<file path="config.mk">
export PLATFORM = ihp-sg13g2
export DESIGN_NAME = qspi_seq_ctrl
export DESIGN_NICKNAME = d
export VERILOG_FILES = /design/src/rtl/qspi_pkg.sv /design/src/rtl/qspi_tick_cnt.sv /design/src/rtl/qspi_seq_ctrl.sv
export SDC_FILE = /design/constraint.sdc
export NUM_CORES = 1
export LEC_CHECK = 0
export BUFFER_PORTS_ARGS = -buffer_cell sg13g2_buf_2
export CAP_MARGIN = 0
export CELL_PAD_IN_SITES_DETAIL_PLACEMENT = 1
export CELL_PAD_IN_SITES_GLOBAL_PLACEMENT = 1
export CORE_ASPECT_RATIO = 1.5
export CORE_UTILIZATION = 40
export CTS_BUF_LIST = sg13g2_buf_2
export DETAILED_ROUTE_END_ITERATION = 6
export PLACE_DENSITY = 0.7
export SYNTH_ARGS = -nofsm -noshare
export SYNTH_HDL_FRONTEND = slang
export SYNTH_SLANG_ARGS = --single-unit
</file>
<file path="constraint.sdc">
create_clock -name clk_i -period 1.4 [get_ports clk_i]
set_input_delay 0.35 -clock clk_i [delete_from_list [all_inputs] [get_ports clk_i]]
set_output_delay 0.35 -clock clk_i [all_outputs]
set_load 0.005 [all_outputs]
</file>
<file path="src/rtl/qspi_pkg.sv">
// Shared encodings for the quad/single-lane serial sequencer: op codes, beat
// counts and the sequencer state type.
package qspi_pkg;

  localparam logic OP_WRITE = 1'b0;
  localparam logic OP_READ  = 1'b1;

  localparam logic [4:0] BEATS_WR     = 5'd16;
  localparam logic [4:0] BEATS_RD     = 5'd10;
  localparam logic [4:0] RD_CMD_BEATS = 5'd2;

  typedef enum logic [2:0] {
    IDLE,
    SETUP,
    LOW,
    HIGH,
    HOLD,
    GAP
  } state_t;

  function automatic logic [4:0] last_beat(input logic op);
    return (op == OP_READ) ? BEATS_RD : BEATS_WR;
  endfunction

endpackage

</file>
<file path="src/rtl/qspi_tick_cnt.sv">
// Loadable 8-bit down-counter that times every phase of the sequencer; it
// parks at zero until reloaded.
module qspi_tick_cnt (
  input  logic       clk_i,
  input  logic       reset_n_i,
  input  logic       load,
  input  logic [7:0] load_val,
  output logic       zero
);

  logic [7:0] count;

  always_ff @(posedge clk_i) begin
    if (!reset_n_i) begin
      count <= '0;
    end else if (load) begin
      count <= load_val;
    end else if (count != 8'd0) begin
      count <= count - 8'd1;
    end
  end

  assign zero = (count == 8'd0);

endmodule

</file>
<file path="src/rtl/qspi_seq_ctrl.sv">
// Transaction sequencer for the serial mux datapath: generates cs_n, sclk,
// beat index, lane mode and the drive/sample strobes. All outputs registered.
module qspi_seq_ctrl
  import qspi_pkg::*;
#(
  parameter int unsigned CLK_DIV = 2,
  parameter int unsigned CS_GAP  = 4
) (
  input  logic       clk_i,
  input  logic       reset_n_i,
  input  logic       req_i,
  input  logic       op_i,
  input  logic       mode_i,
  input  logic       abort_i,
  output logic       ack_o,
  output logic       busy_o,
  output logic       done_o,
  output logic [4:0] idx_o,
  output logic       mode_o,
  output logic       drive_o,
  output logic       sample_o,
  output logic       sclk_o,
  output logic       cs_n_o
);

  localparam logic [7:0] DIV_LOAD = 8'(CLK_DIV - 1);
  localparam logic [7:0] GAP_LOAD = 8'(CS_GAP - 1);

  state_t     state;
  state_t     state_nxt;
  logic       op_q;
  logic [4:0] last;
  logic       active;
  logic       accept;
  logic       tick_zero;
  logic       tick_load;
  logic [7:0] tick_val;

  logic       ack_d;
  logic       busy_d;
  logic       done_d;
  logic [4:0] idx_d;
  logic       mode_d;
  logic       drive_d;
  logic       sample_d;
  logic       sclk_d;
  logic       cs_n_d;

  assign last   = last_beat(op_q);
  assign active = state inside {SETUP, LOW, HIGH, HOLD};
  assign accept = (state == IDLE) && req_i;

  // Every state change restarts the shared timer for the phase being entered.
  assign tick_load = (state_nxt != state);
  assign tick_val  = (state_nxt == GAP) ? GAP_LOAD : DIV_LOAD;

  qspi_tick_cnt u_tick (
    .clk_i     (clk_i),
    .reset_n_i (reset_n_i),
    .load      (tick_load),
    .load_val  (tick_val),
    .zero      (tick_zero)
  );

  always_ff @(posedge clk_i) begin
    if (!reset_n_i) begin
      state    <= IDLE;
      op_q     <= OP_WRITE;
      ack_o    <= 1'b0;
      busy_o   <= 1'b0;
      done_o   <= 1'b0;
      idx_o    <= '0;
      mode_o   <= 1'b0;
      drive_o  <= 1'b0;
      sample_o <= 1'b0;
      sclk_o   <= 1'b0;
      cs_n_o   <= 1'b1;
    end else begin
      state    <= state_nxt;
      if (accept) op_q <= op_i;
      ack_o    <= ack_d;
      busy_o   <= busy_d;
      done_o   <= done_d;
      idx_o    <= idx_d;
      mode_o   <= mode_d;
      drive_o  <= drive_d;
      sample_o <= sample_d;
      sclk_o   <= sclk_d;
      cs_n_o   <= cs_n_d;
    end
  end

  // Abort takes priority over any timer expiry, including the HOLD completion.
  always_comb begin
    state_nxt = state;
    if (active && abort_i) begin
      state_nxt = GAP;
    end else begin
      unique case (state)
        IDLE:  if (req_i) state_nxt = SETUP;
        SETUP: if (tick_zero) state_nxt = LOW;
        LOW:   if (tick_zero) state_nxt = HIGH;
        HIGH:  if (tick_zero) state_nxt = (idx_o == last) ? HOLD : LOW;
        HOLD:  if (tick_zero) state_nxt = GAP;
        GAP:   if (tick_zero) state_nxt = IDLE;
        default: state_nxt = IDLE;
      endcase
    end
  end

  // Next output values derived from the transition; idx only moves on LOW entry.
  always_comb begin
    ack_d    = accept;
    busy_d   = (state_nxt != IDLE);
    done_d   = (state == HOLD) && tick_zero && !abort_i;
    cs_n_d   = !(state_nxt inside {SETUP, LOW, HIGH, HOLD});
    sclk_d   = (state_nxt == HIGH);
    mode_d   = mode_o;
    if (accept) mode_d = (op_i == OP_READ) ? 1'b1 : mode_i;

    idx_d = idx_o;
    if (state_nxt == GAP || state_nxt == IDLE) begin
      idx_d = '0;
    end else if (state == SETUP && state_nxt == LOW) begin
      idx_d = 5'd1;
    end else if (state == HIGH && state_nxt == LOW) begin
      idx_d = idx_o + 5'd1;
    end

    drive_d  = (state_nxt inside {LOW, HIGH}) &&
               (op_q == OP_WRITE || idx_d <= RD_CMD_BEATS);
    sample_d = (state == LOW) && (state_nxt == HIGH) &&
               (op_q == OP_READ) && (idx_o >= 5'd3);
  end

endmodule

</file>
# Word-level counts from Yosys, hierarchy flattened
# Index checks and enable logic that the tools add are counted.
[totals] regBits=25 inputBits=6 output_inout_bits=13 elab_cells=69
[op_classes] n_addsub=2 order_cmp=2 eq_ne=12 muxes=17 bitwise_logic=1 reduce_logical=23
[ops] cell="$mux 3" n=8
[ops] cell="$mux 5" n=4
[ops] cell="$pmux 3 s6" n=1
[ops] cell="$mux 8" n=2
[ops] cell="$eq 3x2->1 const B" n=4
[ops] cell="$eq 3x3->1 const B" n=4
[ops] cell="$logic_and 1x1->1" n=10
[ops] cell="$logic_not 8->1" n=1
[ops] cell="$reduce_bool 4->1" n=2
[ops] cell="$reduce_bool 8->1" n=1
[ops] cell="$sub 8x1->8 const B" n=1
[ops] cell="$eq 3x1->1 const B" n=2
[ops] cell="$logic_not 3->1" n=2
[ops] cell="$add 5x1->5 const B" n=1
[ops] cell="$eq 5x5->1" n=1
[ops] cell="$ge 5x2->1 const B" n=1
[ops] cell="$le 5x2->1 const B" n=1
[ops] cell="$reduce_bool 2->1" n=2
[ops] cell="$ne 3x3->1" n=1
[ops] cell="$reduce_bool 3->1" n=1
[ops] cell="$logic_not 1->1" n=2
[ops] cell="$logic_or 1x1->1" n=2
[ops] cell="$mux 2" n=1
[ops] cell="$mux 1" n=1
[ops] cell="$not 1->1" n=1

# Logic depth before layout (Yosys ltp)
# Gate-level depths: netlist of run 1.
[logic_depth] word_depth=14 mapped_depth=7 mapped_depth_nobuf=6

# Hierarchy
# A second synthesis of run 1 with hierarchy kept.
[unflattened] cells_unflattened=174 hier_area_um2=2710.4
[by_module_without_submodules] mod="qspi_seq_ctrl" n_inst=1 cells_per_inst=122 area_each_um2=1890.4 seq_area_each_um2=832.8
[by_module_without_submodules] mod="qspi_tick_cnt" n_inst=1 cells_per_inst=52 area_each_um2=820.0 seq_area_each_um2=391.9

# Worst setup path after synthesis of run 1
# No wires, ideal clock.
[synth_path] path_kind="register to register" from="register u_tick.count[0]" to="register idx_o[1]" setup_ps=125 arrival_time_ps=1168 required_ps=1275 path_slack_ps=106 stages_incl_launch_ff=8 path_buffers=1 period_less_slack_ps=1294 cell_sequence="dfrbpq_1 -> nor4_2 -> buf_8 -> nand4_1 -> nor4_1 -> a221oi_1 -> o21ai_1 -> nor2_1"
[synth_between] elab_chain_cells=9 word_cells_on_any_way=17 classes_between="eq/ne (2); mux (10); reduce/logical (5)"
[synth_rtl] item="from (decl)" line="qspi_tick_cnt.sv:11" rtl="logic [7:0] count;"
[synth_rtl] item="from (signal assigned)" line="qspi_tick_cnt.sv:17" rtl="count <= load_val;"
[synth_rtl] item="from (signal assigned)" line="qspi_tick_cnt.sv:19" rtl="count <= count - 8'd1;"
[synth_rtl] item="$logic_not 8->1 (*)" line="qspi_tick_cnt.sv:23" rtl="assign zero = (count == 8'd0);"
[synth_rtl] item="$mux 3, on equally long branches"
[synth_rtl] item="$pmux 3 s6 (*)" line="qspi_seq_ctrl.sv:99" rtl="unique case (state)"
[synth_rtl] item="$mux 3 (*)" line="qspi_seq_ctrl.sv:96" rtl="if (active && abort_i) begin"
[synth_rtl] item="$eq 3x2->1" line="qspi_seq_ctrl.sv:124, qspi_seq_ctrl.sv:126"
[synth_rtl] item="$logic_and 1x1->1" line="qspi_seq_ctrl.sv:126" rtl="end else if (state == HIGH && state_nxt == LOW) begin"
[synth_rtl] item="$mux 5" line="qspi_seq_ctrl.sv:126"
[synth_rtl] item="$mux 5" line="qspi_seq_ctrl.sv:124" rtl="end else if (state == SETUP && state_nxt == LOW) begin"
[synth_rtl] item="$mux 5 (*)" line="qspi_seq_ctrl.sv:122" rtl="if (state_nxt == GAP || state_nxt == IDLE) begin"
[synth_rtl] item="to (signal assigned)" line="qspi_seq_ctrl.sv:84" rtl="idx_o <= idx_d;"
[synth_rtl] item="to (decl)" line="qspi_seq_ctrl.sv:18" rtl="output logic [4:0] idx_o,"
# Every way passes the cells marked *; elsewhere a longest branch is shown, timed or not.
# A chain may end at the register's enable or synchronous reset.

# Final worst setup path of run 1
[layout_path] from="register u_tick.count[3]" to="register u_tick.count[6]"
[layout_between] elab_chain_cells=6 word_cells_on_any_way=14 classes_between="add/sub (1); eq/ne (1); mux (9); reduce/logical (3)"
[layout_rtl] item="$logic_not 8->1" line="qspi_tick_cnt.sv:23"
[layout_rtl] item="$mux 3, on equally long branches"
[layout_rtl] item="$pmux 3 s6" line="qspi_seq_ctrl.sv:99"
[layout_rtl] item="$mux 3" line="qspi_seq_ctrl.sv:96"
[layout_rtl] item="$ne 3x3->1" line="qspi_seq_ctrl.sv:54" rtl="assign tick_load = (state_nxt != state);"
[layout_rtl] item="$mux 8 or $reduce_bool 2->1 (tied branches)"
# Several ways; a longest one is shown, not always the timed one. The select of a mux whose other input is x is not followed.

==> impl_metrics.xml, run 1 <==
<?xml version="1.0" encoding="UTF-8"?>
<metrics>
  <group name="placement">
    <metric name="io_buffer_count" unit="">18</metric>
    <metric name="dpl_cell_area" unit="µm²">3090</metric>
    <metric name="dpl.cell_count" unit="">234</metric>
    <metric name="hpwlAfterDp" unit="mm">4.42</metric>
    <metric name="globalplace.congestion" unit="">0.436</metric>
  </group>
  <group name="global_routing">
    <metric name="track_usage" unit="">0.0589</metric>
    <metric name="grt_start_max_net_pins" unit="">9</metric>
    <metric name="grt_first_pass_wirelength" unit="mm">8.53</metric>
    <metric name="vias_in_the_first_global_route" unit="">1376</metric>
    <metric name="globalRoute.totalOverflow" unit="">0</metric>
    <metric name="number_of_antenna_violations_at_the_first_check_in_global_routing" unit="">0</metric>
  </group>
  <group name="sta">
    <metric name="timing.fmax" unit="MHz">718</metric>
    <metric name="number_of_max_fanout_violations_in_the_final_report" unit="">0</metric>
    <metric name="max_slew_margin" unit="">0.886</metric>
    <metric name="setup-violations-final" unit="">0</metric>
    <metric name="worst_clock_skew" unit="ps">14.5</metric>
    <metric name="grt_setup_unrepaired" unit="">true</metric>
    <metric name="maxSlewViolCount" unit="">0</metric>
    <metric name="timing.final.crit_share" unit="">0.994</metric>
    <metric name="worst_slew_pin_slew" unit="ps">286</metric>
    <metric name="final-hold-violation-count" unit="">0</metric>
    <metric name="layout_min_cycle_time" unit="ps">1390</metric>
  </group>
  <group name="clock_tree">
    <metric name="max-clock-path-buffers" unit="">2</metric>
    <metric name="numClockSinks" unit="">25</metric>
    <metric name="cts_tree" unit="">done</metric>
    <metric name="clock_latency" unit="ps">210</metric>
    <metric name="path_clk_slew" unit="ps">80</metric>
    <metric name="cts.root.buffer_cell" unit="">buf_2</metric>
    <metric name="max_h_tree_level" unit="">2</metric>
    <metric name="numCtsBuffers" unit="">5</metric>
    <metric name="quantity_of_hold_fixing_buffers_added_after_cts" unit="">0</metric>
  </group>
  <group name="layout">
    <metric name="flow.area_growth_from_synthesis" unit="%">25.2</metric>
    <metric name="largest_reg_flops" unit="">8</metric>
    <metric name="fillers" unit="">462</metric>
    <metric name="design_area" unit="µm²">3210</metric>
    <metric name="antenna_cells_inserted" unit="">0</metric>
    <metric name="post_route_cells_drive_above_1_share" unit="">0.165</metric>
    <metric name="post_layout_nonfiller_instances" unit="">243</metric>
    <metric name="largest-register" unit="">u_tick.count</metric>
    <metric name="post-route-util" unit="">0.524</metric>
    <metric name="final_nets" unit="">248</metric>
    <metric name="layout.cells.most_common" unit="">buf_1</metric>
    <metric name="layout.cells.most_common_list" unit="">buf_1 (29), buf_2 (26), tiehi (25)</metric>
    <metric name="top_regs" unit="">u_tick.count (8), idx_o (5), state (3)</metric>
  </group>
  <group name="power">
    <metric name="p_sw" unit="mW">0.471</metric>
    <metric name="power_frac_comb" unit="">0.268</metric>
    <metric name="cellLeakagePower" unit="nW">168</metric>
    <metric name="swShare" unit="">0.264</metric>
    <metric name="power_per_cell_area" unit="nW/µm²">557</metric>
    <metric name="cell_internal_pwr" unit="mW">1.32</metric>
    <metric name="seqPwrFrac" unit="">0.601</metric>
    <metric name="power.share.clock" unit="">0.131</metric>
    <metric name="power.total" unit="mW">1.79</metric>
    <metric name="ir_worst_vdd" unit="mV">4.93</metric>
  </group>
  <group name="route">
    <metric name="wl_per_instance" unit="µm">22.7</metric>
    <metric name="dr_total_vias" unit="">1345</metric>
    <metric name="drt-metal2-wl" unit="mm">3.53</metric>
    <metric name="wl_metal3" unit="mm">1.81</metric>
    <metric name="drt-pass1-iter-count" unit="">4</metric>
    <metric name="dr_wl_metal4" unit="µm">162</metric>
    <metric name="drt_drc_violations_left" unit="">0</metric>
    <metric name="route.final.wire_length" unit="mm">5.51</metric>
    <metric name="drt_first_iter_violations" unit="">90</metric>
    <metric name="vias_per_cell" unit="">5.53</metric>
    <metric name="antenna_left" unit="">0</metric>
  </group>
  <group name="floorplan">
    <metric name="chipWidth" unit="µm">100</metric>
    <metric name="floorplan.tapcells" unit="">0</metric>
    <metric name="dieHeight" unit="µm">133</metric>
    <metric name="floorplan.initialDensity" unit="">0.418</metric>
    <metric name="std_cell_rows" unit="">25</metric>
    <metric name="ioPinCount" unit="">19</metric>
    <metric name="die-area" unit="µm²">13300</metric>
    <metric name="core_region_area" unit="µm²">6120</metric>
  </group>
  <group name="setup_path">
    <metric name="cell_chain_critical_path" unit="">nor4_2 -&gt; buf_2 -&gt; a221oi_1 -&gt; a221oi_1 -&gt; nand3b_1 -&gt; a21o_2 -&gt; a21oi_1</metric>
    <metric name="regToRegSetupSlack" unit="ps">8</metric>
    <metric name="rr_worst_depth" unit="">7</metric>
    <metric name="critical-path-slowest-cell" unit="">a221oi_1</metric>
    <metric name="path_common_cell" unit="">a221oi_1</metric>
    <metric name="worst_r2r_endpoint" unit="">u_tick.count[6]$_SDFFE_PN0P_</metric>
    <metric name="cp.required" unit="ps">1490</metric>
    <metric name="critPathCapture" unit="">u_tick.count[6]$_SDFFE_PN0P_</metric>
    <metric name="critical_path.endpoint_type" unit="">register</metric>
    <metric name="crit_path_start" unit="">u_tick.count[3]$_SDFFE_PN0P_</metric>
    <metric name="critPathMaxFanout" unit="">6</metric>
    <metric name="timing.critical_path.arrival" unit="ps">1480</metric>
    <metric name="criticalPathCategory" unit="">register to register</metric>
    <metric name="cp_slowest_stage_delay" unit="ps">230</metric>
    <metric name="crit-reg2reg-launch" unit="">u_tick.count[3]$_SDFFE_PN0P_</metric>
    <metric name="start_kind" unit="">register</metric>
  </group>
  <group name="run">
    <metric name="max_cap_check_violation_count" unit="">0</metric>
  </group>
  <group name="synth">
    <metric name="syn_area" unit="µm²">2560</metric>
    <metric name="yosysUniqueCellTypes" unit="">30</metric>
    <metric name="yosys_warnings" unit="">1</metric>
    <metric name="postSynthAreaPerCell" unit="µm²">15.6</metric>
    <metric name="count_of_mapped_cells_out_of_synthesis" unit="">164</metric>
    <metric name="sequential_share_of_the_synthesized_area" unit="">0.478</metric>
    <metric name="synth_seq_cells" unit="">25</metric>
  </group>
  <group name="run_status">
    <metric name="outcome" unit="">complete, no violations</metric>
  </group>
  <group name="worst_hold_path">
    <metric name="timing.hold.worst.class" unit="">register to register</metric>
  </group>
</metrics>
-- synthesized netlist by cell type, drive strengths merged --
cell | count | area, µm²
nor2 | 19 | 138
dfrbpq | 25 | 1220
a22oi | 1 | 10.8
nor2b | 5 | 45.4
xnor2 | 3 | 43.5
a221oi | 3 | 43.5
inv | 9 | 49.0
buf | 3 | 38.1
nand4 | 4 | 43.5
nor3 | 10 | 90.7
o21ai | 15 | 136
or2 | 2 | 20.0
nand3 | 5 | 45.4
mux2 | 2 | 36.3
or3 | 1 | 12.7
nand2b | 3 | 27.2
and3 | 1 | 12.7
nand2 | 15 | 109
a21oi | 11 | 99.8
xor2 | 2 | 29.0
a21o | 4 | 50.8
or4 | 2 | 29.0
tiehi | 1 | 7.26
nor4 | 6 | 87.1
nand3b | 3 | 38.1
and2 | 7 | 63.5
and4 | 2 | 29.0
-- layer usage --
| layer | share of wire | track usage |
|---|---|---|
| Metal2 | 0.64 | 0.176 |
| Metal3 | 0.33 | 0.0703 |
| Metal4 | 0.029 | 0 |
| Metal5 | 0 | 0 |
-- cells by family after synthesis --
| logic type | count (synthesis) | synth area share |
|---|---|---|
| other | 1 | 0.00283 |
| XOR/XNOR | 5 | 0.0283 |
| AND/OR/NAND/NOR | 85 | 0.309 |
| AO/OA/AOI/OAI | 34 | 0.133 |
| multiplexers | 2 | 0.0142 |
| flip-flops | 25 | 0.478 |
| buffers and inverters | 12 | 0.0340 |
-- worst min path at each step --
stage | startpoint | end | slack (ps) | cells after the start
3_3_place_gp | mode_o$_SDFFE_PN0P_ | mode_o$_SDFFE_PN0P_ | 300 | 2
6_report | mode_o$_SDFFE_PN0P_ | mode_o$_SDFFE_PN0P_ | 320 | 2
5_1_grt | reset_n_i | op_q$_SDFFE_PN0P_ | 310 | 2
2_1_floorplan | mode_o$_SDFFE_PN0P_ | mode_o$_SDFFE_PN0P_ | 290 | 2
3_5_place_dp | mode_o$_SDFFE_PN0P_ | mode_o$_SDFFE_PN0P_ | 300 | 2
4_1_cts | mode_o$_SDFFE_PN0P_ | mode_o$_SDFFE_PN0P_ | 320 | 2
-- stage by stage --
step           hold slack (ps)  worst slack (ps)  setup TNS (ps)
2_1_floorplan              291               106               0
3_3_place_gp               297              28.1               0
3_5_place_dp               299             -41.5            -188
4_1_cts                    320              16.9               0
5_1_grt                    308             -92.0            -546
6_report                   316              8.17               0
-- final cells by class --
| cell class | count | area [µm²] | share of cell area |
|---|---|---|---|
| Clock inverter | 3 | 16.3 | 0.00509 |
| Timing Repair Buffer | 50 | 401 | 0.125 |
| Clock buffer | 5 | 45.4 | 0.0141 |
| Inverter | 9 | 49.0 | 0.0153 |
| Multi-Input combinational cell | 126 | 1280 | 0.399 |
| Sequential cell | 25 | 1230 | 0.385 |
| Tie cell | 25 | 181 | 0.0566 |
-- worst max-delay path, delay by kind of cell (launching register included) --
family | cells | cell delay (ps)
DFF | 1 | 210
buffers and inverters | 1 | 130
AOI/OAI and AO/OA | 4 | 590
and+or+nand+nor | 2 | 330
-- power by group through the flow --
| stage | sequential [mW] | clock (mW) | combinational (mW) |
|---|---|---|---|
| 2_1_floorplan | 1.09 | 0 | 0.299 |
| 3_3_place_gp | 1.09 | 0 | 0.435 |
| 3_5_place_dp | 1.09 | 0 | 0.452 |
| 6_report | 1.07 | 0.235 | 0.479 |
| 5_1_grt | 1.07 | 0.275 | 0.533 |
| 4_1_cts | 1.07 | 0.244 | 0.455 |
-- repair_timing --
action,CTS,global route
setup buffers,0,1
gates resized for setup,0,12
setup endpoints to repair,0,14
Note: power is estimated with default switching activity, not from simulation.
==> inputs of run 2 (changes only) <==
Settings changed: CORE_UTILIZATION 40 to 47, PLACE_DENSITY 0.7 to 0.8, SYNTH_HIERARCHICAL set to 1.
==> run 2 against run 1 <==
  * The run now ends with negative setup slack unresolved
  * Cell count is 11% higher
  * Die area is 6.9% lower
  * Via count is 11% higher
==> impl_metrics.xml, run 2 <==
<?xml version="1.0" encoding="UTF-8"?>
<metrics>
  <group name="power">
    <metric name="power_frac_comb" unit="">0.360</metric>
    <metric name="cell_internal_pwr" unit="mW">1.52</metric>
    <metric name="power.share.clock" unit="">0.113</metric>
    <metric name="power.total" unit="mW">2.16</metric>
    <metric name="ir_worst_vdd" unit="mV">7.30</metric>
    <metric name="cellLeakagePower" unit="nW">115</metric>
    <metric name="power_per_cell_area" unit="nW/µm²">618</metric>
    <metric name="seqPwrFrac" unit="">0.527</metric>
    <metric name="p_sw" unit="mW">0.634</metric>
    <metric name="swShare" unit="">0.294</metric>
  </group>
  <group name="layout">
    <metric name="top_regs" unit="">u_tick/count (8), idx_o (5), state (3)</metric>
    <metric name="largest-register" unit="">u_tick/count</metric>
    <metric name="largest_reg_flops" unit="">8</metric>
    <metric name="post-route-util" unit="">0.627</metric>
    <metric name="flow.area_growth_from_synthesis" unit="%">28.8</metric>
    <metric name="final_nets" unit="">275</metric>
    <metric name="antenna_cells_inserted" unit="">0</metric>
    <metric name="post_layout_nonfiller_instances" unit="">270</metric>
    <metric name="layout.cells.most_common_list" unit="">buf_1 (38), buf_2 (30), tiehi (26)</metric>
    <metric name="fillers" unit="">404</metric>
    <metric name="post_route_cells_drive_above_1_share" unit="">0.211</metric>
    <metric name="layout.cells.most_common" unit="">buf_1</metric>
  </group>
  <group name="setup_path">
    <metric name="worst_r2r_endpoint" unit="">drive_o$_SDFF_PN0_</metric>
    <metric name="timing.critical_path.arrival" unit="ps">1790</metric>
    <metric name="critical_path.endpoint_type" unit="">register</metric>
    <metric name="cp.required" unit="ps">1480</metric>
    <metric name="critPathMaxFanout" unit="">6</metric>
    <metric name="start_kind" unit="">register</metric>
    <metric name="criticalPathCategory" unit="">register to register</metric>
    <metric name="rr_worst_depth" unit="">10</metric>
    <metric name="regToRegSetupSlack" unit="ps">-310</metric>
    <metric name="crit-reg2reg-launch" unit="">u_tick/count[4]$_SDFFE_PN0P_</metric>
  </group>
  <group name="route">
    <metric name="dr_total_vias" unit="">1498</metric>
    <metric name="wl_per_instance" unit="µm">23.2</metric>
    <metric name="drt_drc_violations_left" unit="">0</metric>
    <metric name="antenna_left" unit="">0</metric>
    <metric name="route.final.wire_length" unit="mm">6.26</metric>
    <metric name="vias_per_cell" unit="">5.55</metric>
    <metric name="drt_first_iter_violations" unit="">153</metric>
    <metric name="drt-pass1-iter-count" unit="">4</metric>
  </group>
  <group name="global_routing">
    <metric name="grt_first_pass_wirelength" unit="mm">9.76</metric>
    <metric name="vias_in_the_first_global_route" unit="">1478</metric>
    <metric name="track_usage" unit="">0.0748</metric>
    <metric name="globalRoute.totalOverflow" unit="">0</metric>
    <metric name="grt_start_max_net_pins" unit="">9</metric>
    <metric name="number_of_antenna_violations_at_the_first_check_in_global_routing" unit="">0</metric>
  </group>
  <group name="floorplan">
    <metric name="dieHeight" unit="µm">128</metric>
    <metric name="chipWidth" unit="µm">97.0</metric>
    <metric name="std_cell_rows" unit="">24</metric>
    <metric name="die-area" unit="µm²">12400</metric>
    <metric name="floorplan.initialDensity" unit="">0.486</metric>
    <metric name="floorplan.tapcells" unit="">0</metric>
    <metric name="ioPinCount" unit="">19</metric>
    <metric name="core_region_area" unit="µm²">5570</metric>
  </group>
  <group name="placement">
    <metric name="io_buffer_count" unit="">18</metric>
    <metric name="detailedPlace.worstSlack" unit="ps">-307</metric>
    <metric name="globalplace.congestion" unit="">0.473</metric>
    <metric name="dpl.cell_count" unit="">257</metric>
    <metric name="hpwlAfterDp" unit="mm">4.71</metric>
  </group>
  <group name="worst_hold_path">
    <metric name="hold_path_depth" unit="">2</metric>
    <metric name="timing.hold.worst.class" unit="">primary input to register</metric>
    <metric name="worst_hold_path.endpoint" unit="">op_q$_SDFFE_PN0P_</metric>
    <metric name="hp-start" unit="">reset_n_i</metric>
  </group>
  <group name="clock_tree">
    <metric name="numCtsBuffers" unit="">5</metric>
    <metric name="numClockSinks" unit="">25</metric>
    <metric name="max-clock-path-buffers" unit="">2</metric>
    <metric name="path_clk_slew" unit="ps">90</metric>
    <metric name="max_h_tree_level" unit="">2</metric>
    <metric name="cts_tree" unit="">done</metric>
    <metric name="quantity_of_hold_fixing_buffers_added_after_cts" unit="">0</metric>
    <metric name="cts.root.buffer_cell" unit="">buf_2</metric>
    <metric name="clock_latency" unit="ps">220</metric>
  </group>
  <group name="sta">
    <metric name="max_slew_margin" unit="">0.888</metric>
    <metric name="final-hold-violation-count" unit="">0</metric>
    <metric name="worst_clock_skew" unit="ps">17.1</metric>
    <metric name="grt_setup_unrepaired" unit="">true</metric>
    <metric name="timing.final.ws_setup" unit="ps">-311</metric>
    <metric name="layout_min_cycle_time" unit="ps">1710</metric>
    <metric name="maxSlewViolCount" unit="">0</metric>
    <metric name="timing.fmax" unit="MHz">584</metric>
    <metric name="number_of_max_fanout_violations_in_the_final_report" unit="">0</metric>
    <metric name="timing.final.crit_share" unit="">1.22</metric>
    <metric name="worst_slew_pin_slew" unit="ps">280</metric>
    <metric name="setup-violations-final" unit="">20</metric>
  </group>
  <group name="run_status">
    <metric name="outcome" unit="">finished, violations left</metric>
    <metric name="failed_checks" unit="">negative setup slack</metric>
  </group>
  <group name="synth">
    <metric name="synth.top_cell.area_share" unit="">0.452</metric>
    <metric name="postSynthAreaPerCell" unit="µm²">15.6</metric>
    <metric name="sequential_share_of_the_synthesized_area" unit="">0.452</metric>
    <metric name="post-synth-top-count-cell" unit="">dfrbpq_1</metric>
    <metric name="ys_dominant_reg_cell" unit="">dfrbpq_1</metric>
    <metric name="yosys_warnings" unit="">4</metric>
    <metric name="synth.largest_area_cell" unit="">dfrbpq_1</metric>
    <metric name="syn_area" unit="µm²">2710</metric>
    <metric name="synth_seq_cells" unit="">25</metric>
    <metric name="yosysUniqueCellTypes" unit="">31</metric>
    <metric name="ys_top_cells_by_count" unit="">dfrbpq_1 (25), nor2_1 (23), o21ai_1 (12), inv_1 (11), nand2_1 (10)</metric>
    <metric name="count_of_mapped_cells_out_of_synthesis" unit="">174</metric>
    <metric name="synth_area_leaders" unit="">dfrbpq_1 (45%), nor2_1 (6.2%), o21ai_1 (4.0%)</metric>
  </group>
  <group name="run">
    <metric name="max_cap_check_violation_count" unit="">0</metric>
  </group>
</metrics>
run 2: cell types whose count changed after synthesis, moves of 5 or more:
cell | previous run | this run
a22oi_1 | 1 | 7
nor3_1 | 10 | 5
nand2b_1 | 3 | 9
nand2_1 | 15 | 10
run 2: critical path, cell delays in order (launching register included):
cell and delay [ps]:
dfrbpq_1 200, or4_1 210, or4_1 210, inv_4 60, nand4_1 160, buf_1 120, o21ai_1 110, buf_2 140
and2_1 170, nor2_1 80, a21oi_1 120
run 2: worst max-delay path by stage:
stage                                       startpoint                      endpoint  slack (ps)  depth (start not counted)
after floorplan           u_tick/count[4]$_SDFFE_PN0P_  u_tick/count[7]$_SDFFE_PN0P_        -290                         14
after CTS                 u_tick/count[5]$_SDFFE_PN0P_  u_tick/count[7]$_SDFFE_PN0P_        -270                         12
after detailed placement  u_tick/count[5]$_SDFFE_PN0P_  u_tick/count[7]$_SDFFE_PN0P_        -310                         12
final                     u_tick/count[4]$_SDFFE_PN0P_            drive_o$_SDFF_PN0_        -310                         10
after global placement    u_tick/count[5]$_SDFFE_PN0P_  u_tick/count[7]$_SDFFE_PN0P_        -190                         12
after global routing      u_tick/count[5]$_SDFFE_PN0P_            drive_o$_SDFF_PN0_        -430                         10
run 2: cell families after synthesis:
kind of cell | count (synthesis) | share of synthesized area
and+or+nand+nor | 89 | 0.293
xor gates and xnor gates | 8 | 0.0428
muxes | 3 | 0.0201
DFF | 25 | 0.452
AOI/OAI and AO/OA | 29 | 0.107
other | 3 | 0.00803
buffers and inverters | 17 | 0.0777
run 2: final cells by class:
type                       instances  area [µm²]  area share
timing repair buffer              65         550       0.157
tie                               32         232      0.0665
inverter                          11        81.6      0.0234
sequential                        25        1230       0.351
multi-input combinational        129        1340       0.384
clock buffer                       5        45.4      0.0130
clock inverter                     3        16.3     0.00468
run 2: power groups by stage:
stage          sequential [mW]  combinational, mW  clock, mW
4_1_cts                   1.13              0.729      0.257
2_1_floorplan             1.16              0.515          0
3_5_place_dp              1.16              0.687          0
5_1_grt                   1.14              0.856      0.279
3_3_place_gp              1.16              0.655          0
6_report                  1.14              0.778      0.244
run 2: timing repair:
item                                    4_1_cts  5_1_grt
gates resized for setup                      15        9
endpoints found under the hold margin         0        0
endpoints found under the setup margin       20       21
pin swaps                                     6        3
setup buffers                                 5        3
run 2: metal layers:
layer   vias to the layer above  wire [µm]  track usage
Metal3                       58       1830       0.0775
Metal4                        0        371      0.00164
Metal1                      771          -            -
Metal5                        -          0            0
Metal2                      669       4060        0.245
run 2: through the flow:
stage / hold WS, ps / instance area [µm²] / setup TNS (ps)
2_1_floorplan: 291 / 2970 / -3070
3_3_place_gp: 293 / 3290 / -2630
3_5_place_dp: 311 / 3290 / -4210
4_1_cts: 316 / 3440 / -4020
5_1_grt: 309 / 3490 / -6750
6_report: 322 / 3490 / -4710
==> inputs of run 3 (changes only) <==
Settings changed: PLACE_DENSITY 0.8 to 0.92.
==> run 3 against run 2 <==
  * The run still ends with negative setup slack unresolved
  * Setup slack got worse by 76 ps
  * Sequential power barely moved
  * Worst hold slack improved by 6.9 ps
  * Critical path depth rose by 3
  * Clock skew fell by 7.4 ps
  * Largest cell class unchanged
==> impl_metrics.xml, run 3 (synthesis results as in run 2) <==
<?xml version="1.0" encoding="UTF-8"?>
<metrics>
  <group name="run">
    <metric name="max_cap_check_violation_count" unit="">0</metric>
  </group>
  <group name="setup_path">
    <metric name="criticalPathCategory" unit="">register to register</metric>
    <metric name="worstSetupPathDepth" unit="">13</metric>
    <metric name="cp.required" unit="ps">1500</metric>
    <metric name="critical_path.endpoint_type" unit="">register</metric>
    <metric name="critPathCapture" unit="">u_tick/count[7]$_SDFFE_PN0P_</metric>
    <metric name="regToRegSetupSlack" unit="ps">-390</metric>
    <metric name="cp_slowest_stage_delay" unit="ps">220</metric>
    <metric name="critPathMaxFanout" unit="">6</metric>
    <metric name="rr_worst_depth" unit="">13</metric>
    <metric name="crit-reg2reg-launch" unit="">u_tick/count[5]$_SDFFE_PN0P_</metric>
    <metric name="critical-path-slowest-cell" unit="">or4_1</metric>
    <metric name="crit_path_start" unit="">u_tick/count[5]$_SDFFE_PN0P_</metric>
    <metric name="timing.critical_path.arrival" unit="ps">1890</metric>
    <metric name="crit_buf_inv" unit="">4</metric>
    <metric name="start_kind" unit="">register</metric>
    <metric name="cell_chain_critical_path" unit="">or4_1 -&gt; or4_1 -&gt; inv_4 -&gt; nand4_1 -&gt; o21ai_1 -&gt; a21oi_2 -&gt; o21ai_1 -&gt; buf_8 -&gt; inv_8 -&gt; buf_1 -&gt; nand2_2 -&gt; o21ai_1 -&gt; and2_1</metric>
    <metric name="worst_r2r_endpoint" unit="">u_tick/count[7]$_SDFFE_PN0P_</metric>
    <metric name="critical_path.top_delay_family" unit="">simple AND/OR/NAND/NOR gates</metric>
    <metric name="path_common_cell" unit="">o21ai_1</metric>
  </group>
  <group name="floorplan">
    <metric name="core_region_area" unit="µm²">5570</metric>
    <metric name="chipWidth" unit="µm">97.0</metric>
    <metric name="ioPinCount" unit="">19</metric>
    <metric name="floorplan.tapcells" unit="">0</metric>
    <metric name="floorplan.initialDensity" unit="">0.486</metric>
    <metric name="dieHeight" unit="µm">128</metric>
    <metric name="die-area" unit="µm²">12400</metric>
    <metric name="std_cell_rows" unit="">24</metric>
  </group>
  <group name="sta">
    <metric name="layout_min_cycle_time" unit="ps">1790</metric>
    <metric name="worst_slew_pin_slew" unit="ps">280</metric>
    <metric name="sum_of_negative_setup_slack" unit="ps">-6130</metric>
    <metric name="setup-violations-final" unit="">20</metric>
    <metric name="worst_clock_skew" unit="ps">9.72</metric>
    <metric name="maxSlewViolCount" unit="">0</metric>
    <metric name="grt_setup_unrepaired" unit="">true</metric>
    <metric name="timing.final.crit_share" unit="">1.28</metric>
    <metric name="final-hold-violation-count" unit="">0</metric>
    <metric name="timing.final.ws_setup" unit="ps">-387</metric>
    <metric name="number_of_max_fanout_violations_in_the_final_report" unit="">0</metric>
    <metric name="timing.fmax" unit="MHz">560</metric>
    <metric name="max_slew_margin" unit="">0.888</metric>
  </group>
  <group name="power">
    <metric name="power_frac_comb" unit="">0.390</metric>
    <metric name="ir_worst_vdd" unit="mV">5.78</metric>
    <metric name="power.share.clock" unit="">0.105</metric>
    <metric name="power_per_cell_area" unit="nW/µm²">628</metric>
    <metric name="cell_internal_pwr" unit="mW">1.58</metric>
    <metric name="swShare" unit="">0.297</metric>
    <metric name="p_sw" unit="mW">0.667</metric>
    <metric name="cellLeakagePower" unit="nW">105</metric>
    <metric name="seqPwrFrac" unit="">0.505</metric>
  </group>
  <group name="route">
    <metric name="drt_first_iter_violations" unit="">172</metric>
    <metric name="drt_drc_violations_left" unit="">0</metric>
    <metric name="vias_per_cell" unit="">5.90</metric>
    <metric name="route.final.wire_length" unit="mm">7.01</metric>
    <metric name="wl_per_instance" unit="µm">25.0</metric>
    <metric name="drt-pass1-iter-count" unit="">4</metric>
    <metric name="antenna_left" unit="">0</metric>
    <metric name="dr_total_vias" unit="">1652</metric>
  </group>
  <group name="run_status">
    <metric name="outcome" unit="">finished, violations left</metric>
    <metric name="failed_checks" unit="">negative setup slack</metric>
  </group>
  <group name="layout">
    <metric name="post-route-util" unit="">0.642</metric>
    <metric name="layout.cells.most_common_list" unit="">buf_1 (44), buf_2 (33), tiehi (26)</metric>
    <metric name="largest_reg_flops" unit="">8</metric>
    <metric name="layout.cells.most_common" unit="">buf_1</metric>
    <metric name="top_regs" unit="">u_tick/count (8), idx_o (5), state (3)</metric>
    <metric name="post_route_cells_drive_above_1_share" unit="">0.214</metric>
    <metric name="largest-register" unit="">u_tick/count</metric>
    <metric name="flow.area_growth_from_synthesis" unit="%">31.9</metric>
    <metric name="final_nets" unit="">285</metric>
    <metric name="antenna_cells_inserted" unit="">0</metric>
  </group>
  <group name="global_routing">
    <metric name="track_usage" unit="">0.0769</metric>
    <metric name="number_of_antenna_violations_at_the_first_check_in_global_routing" unit="">0</metric>
    <metric name="grt_first_pass_wirelength" unit="mm">10.0</metric>
    <metric name="globalRoute.totalOverflow" unit="">0</metric>
    <metric name="gr-usage-metal3" unit="">0.0787</metric>
    <metric name="vias_in_the_first_global_route" unit="">1508</metric>
    <metric name="grt.metal4_usage" unit="">0.00492</metric>
    <metric name="gr-max-usage-layer" unit="">Metal2</metric>
    <metric name="grt_start_max_net_pins" unit="">9</metric>
    <metric name="grt_util_metal2" unit="">0.250</metric>
  </group>
  <group name="clock_tree">
    <metric name="quantity_of_hold_fixing_buffers_added_after_cts" unit="">0</metric>
    <metric name="cts.root.buffer_cell" unit="">buf_2</metric>
    <metric name="path_clk_slew" unit="ps">80</metric>
    <metric name="numCtsBuffers" unit="">5</metric>
    <metric name="clock_latency" unit="ps">210</metric>
    <metric name="numClockSinks" unit="">25</metric>
    <metric name="max-clock-path-buffers" unit="">2</metric>
    <metric name="cts_tree" unit="">done</metric>
    <metric name="max_h_tree_level" unit="">2</metric>
  </group>
  <group name="placement">
    <metric name="globalplace.congestion" unit="">0.461</metric>
    <metric name="io_buffer_count" unit="">18</metric>
    <metric name="hpwlAfterDp" unit="mm">4.51</metric>
  </group>
  <group name="worst_hold_path">
    <metric name="timing.hold.worst.class" unit="">register to register</metric>
  </group>
</metrics>
-- run 3: cell count changes in the layout (fill, tap and decap cells not counted), sizes merged --
cell	previous run	this run
buf	70	80
-- run 3: worst min-delay path by stage --
stage	start	endpoint	cells past startpoint	slack [ps]
5_1_grt	reset_n_i	op_q$_SDFFE_PN0P_	2	330
2_1_floorplan	u_tick/count[7]$_SDFFE_PN0P_	u_tick/count[6]$_SDFFE_PN0P_	2	290
4_1_cts	mode_o$_SDFFE_PN0P_	mode_o$_SDFFE_PN0P_	2	330
3_5_place_dp	mode_o$_SDFFE_PN0P_	mode_o$_SDFFE_PN0P_	2	310
6_report	mode_o$_SDFFE_PN0P_	mode_o$_SDFFE_PN0P_	2	330
3_3_place_gp	mode_o$_SDFFE_PN0P_	mode_o$_SDFFE_PN0P_	2	300
-- run 3: layout make-up --
cell class	instances	area, µm²
tie cells	32	232
clock inverters	3	16.3
inverters	11	81.6
clock buffers	5	45.4
fillers	414	2000
repair buffers	75	644
flip-flops and latches	25	1220
multi-input cells	129	1330
-- run 3: timing repair --
item | 4_1_cts | 5_1_grt
setup endpoints to repair | 20 | 21
setup buffers | 10 | 11
resized for setup | 8 | 18
pin swaps | 12 | 10
-- run 3: worst min-delay path: cells and delay by family (launching register included) --
family / cells / cell delay, ps
flip-flops: 1 / 200
AND/OR/NAND/NOR: 2 / 100
-- run 3: metal layers --
layer | routed length, µm | vias up | part of all wire
Metal5 | 0 | - | 0
Metal4 | 668 | 0 | 0.095
Metal3 | 2130 | 97 | 0.30
Metal2 | 4210 | 765 | 0.60
Metal1 | - | 790 | -
-- run 3: power groups by stage --
stage,registers [mW],logic [mW],clock network [mW]
after floorplan,1.16,0.515,0
after global placement,1.15,0.660,0
after detailed placement,1.15,0.683,0
after CTS,1.13,0.739,0.238
after global routing,1.14,0.957,0.269
final,1.13,0.875,0.236
-- run 3: through the flow --
stage | area [µm²] | std cells | power, mW | setup slack [ps] | hold WS [ps]
floorplan | 2970 | 203 | 1.67 | -292 | 291
global placement | 3300 | 257 | 1.81 | -177 | 296
detailed placement | 3300 | 257 | 1.84 | -270 | 309
CTS | 3460 | 274 | 2.11 | -236 | 331
global route | 3580 | 280 | 2.36 | -521 | 333
finish | 3580 | 280 | 2.25 | -387 | 328
